==> src/rtl/mc_pkg.sv <==
// Shared definitions for the iterative AES MixColumns engine.
// MIX_COLUMNS_INV_EN adds the InvMixColumns multipliers (09/0b/0d/0e) to gmul.
package mc_pkg;

  localparam int unsigned BYTES = 16;
  localparam int unsigned IDX_W = $clog2(BYTES);

  typedef enum logic {
    IDLE = 1'b0,
    RUN  = 1'b1
  } mc_state_e;

  localparam logic [7:0] AES_POLY = 8'h1b;

  // Row constants {k0,k1,k2,k3}, applied to column bytes {a0,a1,a2,a3}.
  localparam logic [31:0] FWD_ROW [0:3] = '{32'h02030101, 32'h01020301,
                                           32'h01010203, 32'h03010102};
  localparam logic [31:0] INV_ROW [0:3] = '{32'h0e0b0d09, 32'h090e0b0d,
                                           32'h0d090e0b, 32'h0b0d090e};

  // Multiply by x in GF(2^8) modulo the AES polynomial.
  function automatic logic [7:0] xtime(input logic [7:0] x);
    return {x[6:0], 1'b0} ^ (x[7] ? AES_POLY : 8'h00);
  endfunction

  // Multiply by one of the small MixColumns constants; unsupported k gives 0.
  function automatic logic [7:0] gmul(input logic [7:0] x, input logic [7:0] k);
    logic [7:0] x2;
    logic [7:0] res;
`ifdef MIX_COLUMNS_INV_EN
    logic [7:0] x4;
    logic [7:0] x8;
`endif
    x2  = xtime(x);
`ifdef MIX_COLUMNS_INV_EN
    x4  = xtime(x2);
    x8  = xtime(x4);
`endif
    res = 8'h00;
    case (k)
      8'h01: res = x;
      8'h02: res = x2;
      8'h03: res = x2 ^ x;
`ifdef MIX_COLUMNS_INV_EN
      8'h09: res = x8 ^ x;
      8'h0b: res = x8 ^ x2 ^ x;
      8'h0d: res = x8 ^ x4 ^ x;
      8'h0e: res = x8 ^ x4 ^ x2;
`endif
      default: res = 8'h00;
    endcase
    return res;
  endfunction

endpackage

==> src/rtl/mc_byte_dot.sv <==
// Combinational GF(2^8) dot product of one state column with one row-constant word.
module mc_byte_dot
  import mc_pkg::*;
(
  input  logic [31:0] col,
  input  logic [31:0] k,
  output logic [7:0]  prod_c
);

  // XOR of the four byte products; byte 0 is the most significant.
  always_comb begin
    prod_c = gmul(col[31:24], k[31:24]) ^ gmul(col[23:16], k[23:16]) ^
             gmul(col[15:8],  k[15:8])  ^ gmul(col[7:0],   k[7:0]);
  end

endmodule

==> src/rtl/mix_columns_seq.sv <==
// Iterative AES MixColumns: one output byte per clock through a shared dot-product unit.
// Define MIX_COLUMNS_INV_EN to add the inv port and InvMixColumns constants.
module mix_columns_seq
  import mc_pkg::*;
(
  input  logic         clk,
  input  logic         rst,
  input  logic         start,
`ifdef MIX_COLUMNS_INV_EN
  input  logic         inv,
`endif
  input  logic [127:0] state_in,
  output logic         busy,
  output logic         done,
  output logic [127:0] state_out
);

  mc_state_e          state_q, state_d;
  logic [IDX_W-1:0]   idx_q, idx_d;
  logic [127:0]       cap_q, cap_d;
  logic [127:0]       out_q, out_d;
  logic               busy_q, busy_d;
  logic               done_q, done_d;
  logic [31:0]        col_c;
  logic [31:0]        row_c;
  logic [7:0]         prod_c;
`ifdef MIX_COLUMNS_INV_EN
  logic               inv_q, inv_d;
`endif

  // Operand select: idx[3:2] picks the column, idx[1:0] the row constants.
  always_comb begin
    col_c = cap_q[{~idx_q[3:2], 5'b00000} +: 32];
`ifdef MIX_COLUMNS_INV_EN
    row_c = inv_q ? INV_ROW[idx_q[1:0]] : FWD_ROW[idx_q[1:0]];
`else
    row_c = FWD_ROW[idx_q[1:0]];
`endif
  end

  mc_byte_dot u_dot (
    .col    (col_c),
    .k      (row_c),
    .prod_c (prod_c)
  );

  // Next-state logic: capture on start in IDLE, write one byte per cycle in RUN.
  always_comb begin
    state_d = state_q;
    idx_d   = idx_q;
    cap_d   = cap_q;
    out_d   = out_q;
    busy_d  = busy_q;
    done_d  = 1'b0;
`ifdef MIX_COLUMNS_INV_EN
    inv_d   = inv_q;
`endif
    case (state_q)
      IDLE: begin
        if (start) begin
          cap_d   = state_in;
          idx_d   = '0;
          busy_d  = 1'b1;
          state_d = RUN;
`ifdef MIX_COLUMNS_INV_EN
          inv_d   = inv;
`endif
        end
      end
      RUN: begin
        // Byte (c,r) sits at flat byte position idx from the MSB end.
        out_d[{~idx_q, 3'b000} +: 8] = prod_c;
        idx_d = idx_q + IDX_W'(1);
        if (idx_q == IDX_W'(BYTES - 1)) begin
          idx_d   = '0;
          busy_d  = 1'b0;
          done_d  = 1'b1;
          state_d = IDLE;
        end
      end
      default: state_d = IDLE;
    endcase
  end

  // State registers with asynchronous abort.
  always_ff @(posedge clk or posedge rst) begin
    if (rst) begin
      state_q <= IDLE;
      idx_q   <= '0;
      cap_q   <= '0;
      out_q   <= '0;
      busy_q  <= 1'b0;
      done_q  <= 1'b0;
`ifdef MIX_COLUMNS_INV_EN
      inv_q   <= 1'b0;
`endif
    end else begin
      state_q <= state_d;
      idx_q   <= idx_d;
      cap_q   <= cap_d;
      out_q   <= out_d;
      busy_q  <= busy_d;
      done_q  <= done_d;
`ifdef MIX_COLUMNS_INV_EN
      inv_q   <= inv_d;
`endif
    end
  end

  assign busy      = busy_q;
  assign done      = done_q;
  assign state_out = out_q;

endmodule

==> config.mk <==
export PLATFORM = ihp-sg13g2
export DESIGN_NAME = mix_columns_seq
export DESIGN_NICKNAME = d
export VERILOG_FILES = /design/src/rtl/mc_pkg.sv /design/src/rtl/mc_byte_dot.sv /design/src/rtl/mix_columns_seq.sv
export SDC_FILE = /design/constraint.sdc
export NUM_CORES = 1
export LEC_CHECK = 0
export BUFFER_PORTS_ARGS = -buffer_cell sg13g2_buf_2
export CAP_MARGIN = 20
export CORE_MARGIN = 24
export CORE_UTILIZATION = 35
export CTS_BUF_LIST = sg13g2_buf_8 sg13g2_buf_16
export CTS_CLUSTER_SIZE = 7
export DETAILED_ROUTE_END_ITERATION = 6
export PLACE_DENSITY = 0.55
export SETUP_SLACK_MARGIN = 0.2
export SLEW_MARGIN = 20
export SYNTH_ARGS = -nofsm -noshare
export SYNTH_HDL_FRONTEND = slang
export SYNTH_HIERARCHICAL = 1
export SYNTH_SLANG_ARGS = --single-unit
==> constraint.sdc <==
create_clock -name clk -period 6.9 [get_ports clk]
set_input_delay 0.69 -clock clk [delete_from_list [all_inputs] [get_ports clk]]
set_output_delay 0.69 -clock clk [all_outputs]
set_load 0.01 [all_outputs]
==> results of run 1 <==
## Yosys cell counts
master | instances | area share (%)
nand2_2 | 1 | 0.049
nand2b_2 | 1 | 0.066
nor4_1 | 1 | 0.049
o21ai_1 | 14 | 0.57
buf_4 | 18 | 1.2
nor3_1 | 13 | 0.53
xnor2_1 | 16 | 1.1
and3_1 | 13 | 0.75
buf_1 | 10 | 0.33
and2_1 | 17 | 0.70
nand3_1 | 1 | 0.041
inv_1 | 11 | 0.27
nand2b_1 | 4 | 0.16
nand2_1 | 77 | 2.5
mux2_1 | 257 | 21
buf_2 | 25 | 1.0
buf_8 | 8 | 0.85
buf_16 | 1 | 0.21
nor2_1 | 11 | 0.36
nor2b_1 | 3 | 0.12
or4_1 | 4 | 0.26
nand3b_1 | 3 | 0.17
a21oi_1 | 14 | 0.57
xor2_1 | 41 | 2.7
dfrbpq_1 | 263 | 58
tielo | 1 | 0.033
mux4_1 | 32 | 5.5
nor3_2 | 5 | 0.37
nand4_1 | 2 | 0.099
or2_1 | 1 | 0.041
## per-layer routing
layer	wire, um	track usage, %
Metal2	23370	15.02
Metal3	25100	12.91
Metal4	98	0
Metal5	0	0
## cell families after synthesis
group / Yosys count / synth area share, %
mux: 289 / 26.61
flops: 263 / 58.29
simple gates: 157 / 6.304
buf+inv: 73 / 3.866
other cells: 1 / 0.03284
xor+xnor: 57 / 3.743
compound gates: 28 / 1.149
## final timing paths
path | cells past startpoint | to | startpoint | slack, ns
min reg2reg | 2 | busy | busy | 0.30
max reg2reg | 12 | state_out[73] | idx_q[2] | 3.64
max | 12 | state_out[73] | idx_q[2] | 3.64
max in group asynchronous | 9 | state_out[96] | rst | 4.57
min | 2 | busy | busy | 0.30
min in group asynchronous | 2 | cap_q[98] | rst | 0.70
## flip-flops by register name (all words and copies together) (netlist names)
name	flops
cap_q	128
state_q	1
state_out	128
done	1
busy	1
idx_q	4
## critical path, delay by kind of cell, from the launching register on
| family | cells | cell delay (ns) |
|---|---|---|
| flops | 1 | 0.21 |
| xor+xnor | 3 | 0.65 |
| simple gates | 2 | 0.31 |
| compound gates | 1 | 0.17 |
| buf+inv | 4 | 1.21 |
| mux | 2 | 0.56 |
## power groups by stage
stage	Clock, uW	Combinational, uW	Sequential (uW)
after global placement	0	1650	3090
after CTS	1430	1670	3070
after detailed placement	0	1660	3080
final	1410	1640	3050
after floorplan	0	1270	3040
after global routing	1480	1800	3110
## per-stage QoR
stage	cell area [um^2]	power, uW	cells	utilization, %
after floorplan	22270	4318	891	-
after global placement	24550	4746	1188	39.81
after detailed placement	24550	4744	1188	39.81
after CTS	26600	6160	1238	43.13
after global routing	26600	6395	1238	43.13
final	26600	6110	1238	43.13
## cell type report
cell class | instances | area (um^2) | share of cell area, %
multi-input combinational | 531 | 8357 | 31.41
tie | 24 | 174.2 | 0.6548
sequential | 263 | 12880 | 48.43
timing repair buffer | 359 | 3077 | 11.57
clock buffer | 50 | 2050 | 7.707
inverter | 11 | 59.88 | 0.2251
==> results.cfg, run 1 <==
[clock_network]
clock_path_buffers = 3
clock_buffer_count_from_cts = 47
cts.clk_slew.worst_paths_ns = 0.03
cts.hold.buffers_added = 0
ctsHtreeMaxLevel = 3
clkSinkCount = 263
cts.repair_timing.setup_buffer_count = 0
cts_tree = done
cts-root-buf = buf_8
clkLatencyLatePin_ns = 0.31
postCtsResizedCells = 0

[pwr]
comb_power_share_pct = 26.9
sw_frac_of_total_pct = 23.02
leakage_uw = 2.384
power.density_nw_per_um2 = 229.7
clkPwrFrac_pct = 23.1
ir_worst_vdd_uv = 4457
internal_power_uw = 4701
power.sequential.fraction_pct = 50.0
switchingPower_uw = 1407

[synth]
synth_area_um2 = 22100
netlist_instances = 868
ys_seq_elements = 263
synth.yosys.seq_area_share_pct = 58.29
avgSynthCellArea_um2 = 25.46
synthesis.yosys.warnings = 4
synth_cell_types = 30

[floorplan]
initial_utilization_pct = 35.83
die_area_um2 = 89580
core_region_area_um2 = 61680
die_outline_width_um = 299.3
chipHeight_um = 299.3
boundary_pins = 261
placement_rows = 65
tapCellCount = 0

[sta]
slew_headroom_pct = 60.59
fin_worst_skew_ns = 0.01345
drv_fanout = 0
setup_viol_count_final = 0
fin_setup_tns_ns = 0
fmax_ghz = 0.3071
finalMaxSlewViolations = 0
tightestPinTransition_ns = 0.9881
timing.final.hold_violations = 0
finalCritPeriodShare_pct = 47.20
fin_ws_ns = 3.644
rsz_0062_raised_after_global_routing = no
hold_ws_ns = 0.3048
post-route-min-period_ns = 3.256

[critical_path]
crit_path_most_repeated_cell = buf_1
startpoint_class = flip-flop
timing.critical_path.arrival_ns = 3.44
critical_path.max_stage_delay_ns = 0.42
cell_breakdown_of_the_critical_path = buf_1 > buf_1 > buf_1 > mux4_1 > xor2_1 > and3_1 > o21ai_1 > xor2_1 > xnor2_1 > and2_1 > buf_1 > mux2_1
timing.critical_path.slowest_stage_cell = mux4_1
path_class = flip-flop to flip-flop
critPathCaptureType = flip-flop
timing.critical_path.required_ns = 7.08
critical_path_peak_fanout = 8

[layout]
most_frequent_standard_cell_in_the_layout_excluding_fill_and_tap_cells = dfrbpq_1
drive_above_1_share_pct = 25.61
most-common-layout-cells = dfrbpq_1, buf_2, mux2_1, buf_1, nand2_1
syn2layout_area_growth_pct = 20.36
fillers = 3570
final_nets = 1368
antenna-diode-count = 0

[grt]
first_pass_grt_wire_length_mm = 69.36
largest_net_degree_at_the_start_of_global_routing = 9
grt_pass1_vias = 8437
antenna_violations_before_repair = 0
grt_util_all_layers_pct = 6.949
grt_overflow_total = 0

[routing]
via_per_inst = 6.013
drt_pass1_iterations = 4
wirelength_mm = 48.57
detailedRoute.firstIterationViolations = 231
drt-wirelength-per-cell_um = 39.23
detail-route-antenna-nets = 0
remaining_drc_errors = 0
via_count = 7444

[placed_design]
detailed_place_hpwl_mm = 38.92
portBuffers = 260
pre_cts_ws_ns = 3.583
placer_congestion_estimate = 0.5629

[status]
status = complete, no violations

[job]
max_cap_viol_count = 0

[min_path]
hold_path.class = flip-flop to flip-flop
Note: power is estimated with default switching activity, not from simulation.
==> inputs of run 2 (changes only) <==
==> constraint.sdc (replaced) <==
create_clock -name clk -period 3.1 [get_ports clk]
set_input_delay 0.31 -clock clk [delete_from_list [all_inputs] [get_ports clk]]
set_output_delay 0.31 -clock clk [all_outputs]
set_load 0.01 [all_outputs]
==> results.cfg, run 2 (synthesized netlist as in run 1, its figures left out) <==
[status]
status = complete, no violations

[floorplan]
die_area_um2 = 89580
die_outline_width_um = 299.3
initial_utilization_pct = 35.83
tapCellCount = 0
boundary_pins = 261
core_region_area_um2 = 61680
chipHeight_um = 299.3
placement_rows = 65

[grt]
antenna_violations_before_repair = 0
grt_pass1_vias = 8694
first_pass_grt_wire_length_mm = 70.62
grt_overflow_total = 0
largest_net_degree_at_the_start_of_global_routing = 9
grt_util_all_layers_pct = 7.116
grtUsagemetal3_pct = 13.90
global_route.usage.metal4_pct = 0.03344
gr-max-usage-layer = Metal2
grtUsagemetal2_pct = 14.49

[clock_network]
cts.clk_slew.worst_paths_ns = 0.03
postCtsResizedCells = 0
clock_buffer_count_from_cts = 47
clock_path_buffers = 3
cts.repair_timing.setup_buffer_count = 0
cts.hold.buffers_added = 0
cts-root-buf = buf_8
ctsHtreeMaxLevel = 3
clkLatencyLatePin_ns = 0.31
clkSinkCount = 263
cts_tree = done

[critical_path]
critical_path.startpoint = idx_q[2]
timing.critical_path.arrival_ns = 2.73
timing.critical_path.required_ns = 3.28
startpoint_class = flip-flop
path_class = flip-flop to flip-flop
timing.rr.start = idx_q[2]
critical_path_peak_fanout = 8
critPathCaptureType = flip-flop

[pwr]
power.density_nw_per_um2 = 509.7
ir_worst_vdd_uv = 6522
switchingPower_uw = 3140
internal_power_uw = 10470
leakage_uw = 2.379
clkPwrFrac_pct = 23.1
sw_frac_of_total_pct = 23.06
comb_power_share_pct = 27.1
power.sequential.fraction_pct = 49.8

[placed_design]
detailed_place_hpwl_mm = 39.39
placedInstanceArea_um2 = 24660
placer_congestion_estimate = 0.5600
portBuffers = 260

[sta]
fin_setup_tns_ns = 0
tightestPinTransition_ns = 0.7941
timing.final.hold_violations = 0
rsz_0062_raised_after_global_routing = no
fmax_ghz = 0.3921
post-route-min-period_ns = 2.550
finalCritPeriodShare_pct = 82.27
finalMaxSlewViolations = 0
fin_worst_skew_ns = 0.006421
setup_viol_count_final = 0
drv_fanout = 0
slew_headroom_pct = 68.33

[routing]
detailedRoute.firstIterationViolations = 296
via_per_inst = 6.064
drt-wirelength-per-cell_um = 39.51
drt_pass1_iterations = 5
remaining_drc_errors = 0
wirelength_mm = 49.42
detail-route-antenna-nets = 0
via_count = 7586

[layout]
drive_above_1_share_pct = 25.82
syn2layout_area_growth_pct = 20.86
antenna-diode-count = 0
final_design_area_no_fill_um2 = 26710
most-common-layout-cells = buf_2, dfrbpq_1, mux2_1, buf_1, nand2_1
most_frequent_standard_cell_in_the_layout_excluding_fill_and_tap_cells = buf_2
final_nets = 1381

[job]
max_cap_viol_count = 0

[min_path]
hold_path.class = input pin to flip-flop
holdCritStartpoint = state_in[36]
-- run 2: worst max-delay path, cell delays in order (launching register included) --
cell and delay (ns):
dfrbpq_1 0.24, buf_1 0.36, mux4_1 0.37, xor2_1 0.12
a21oi_1 0.09, o21ai_1 0.20, xor2_1 0.17, xnor2_1 0.29
and2_1 0.21, buf_1 0.21, mux2_1 0.15
-- run 2: per-layer routing --
layer | up-vias | wire, um
Metal5 | - | 0
Metal4 | 0 | 229
Metal3 | 36 | 26510
Metal2 | 3515 | 22680
Metal1 | 4035 | -
-- run 2: area by class of cell --
cell class	instances	area (um^2)
Timing Repair Buffer	372	3186
Fill cell	3551	34970
Sequential cell	263	12880
Clock buffer	50	2050
Tie cell	24	174.2
Inverter	11	61.69
Multi-Input combinational cell	531	8357
-- run 2: worst paths after layout --
path	endpoint	slack, ns	cells after the start
max	state_out[51]	0.55	10
min	cap_q[36]	0.19	2
max reg2reg	state_out[51]	0.55	10
min reg2reg	busy	0.30	2
max in group asynchronous	state_out[38]	1.85	6
min in group asynchronous	state_out[53]	0.29	2
-- run 2: power groups by stage --
stage	Combinational [uW]	Clock [uW]	Sequential [uW]
5_1_grt	4040	3310	6900
6_report	3690	3140	6780
4_1_cts	3750	3170	6810
3_3_place_gp	3710	0	6850
3_5_place_dp	3740	0	6840
2_1_floorplan	2840	0	6730
-- run 2: through the flow --
stage | util [%] | cells | worst slack, ns | hold WS [ns] | power (uW)
2_1_floorplan | - | 891 | 0.3350 | 0.2985 | 9567
3_3_place_gp | 39.99 | 1201 | 0.5561 | 0.2934 | 10560
3_5_place_dp | 39.99 | 1201 | 0.4845 | 0.2974 | 10580
4_1_cts | 43.31 | 1251 | 0.4980 | 0.1560 | 13730
5_1_grt | 43.31 | 1251 | 0.3123 | 0.1485 | 14250
6_report | 43.31 | 1251 | 0.5497 | 0.1920 | 13620
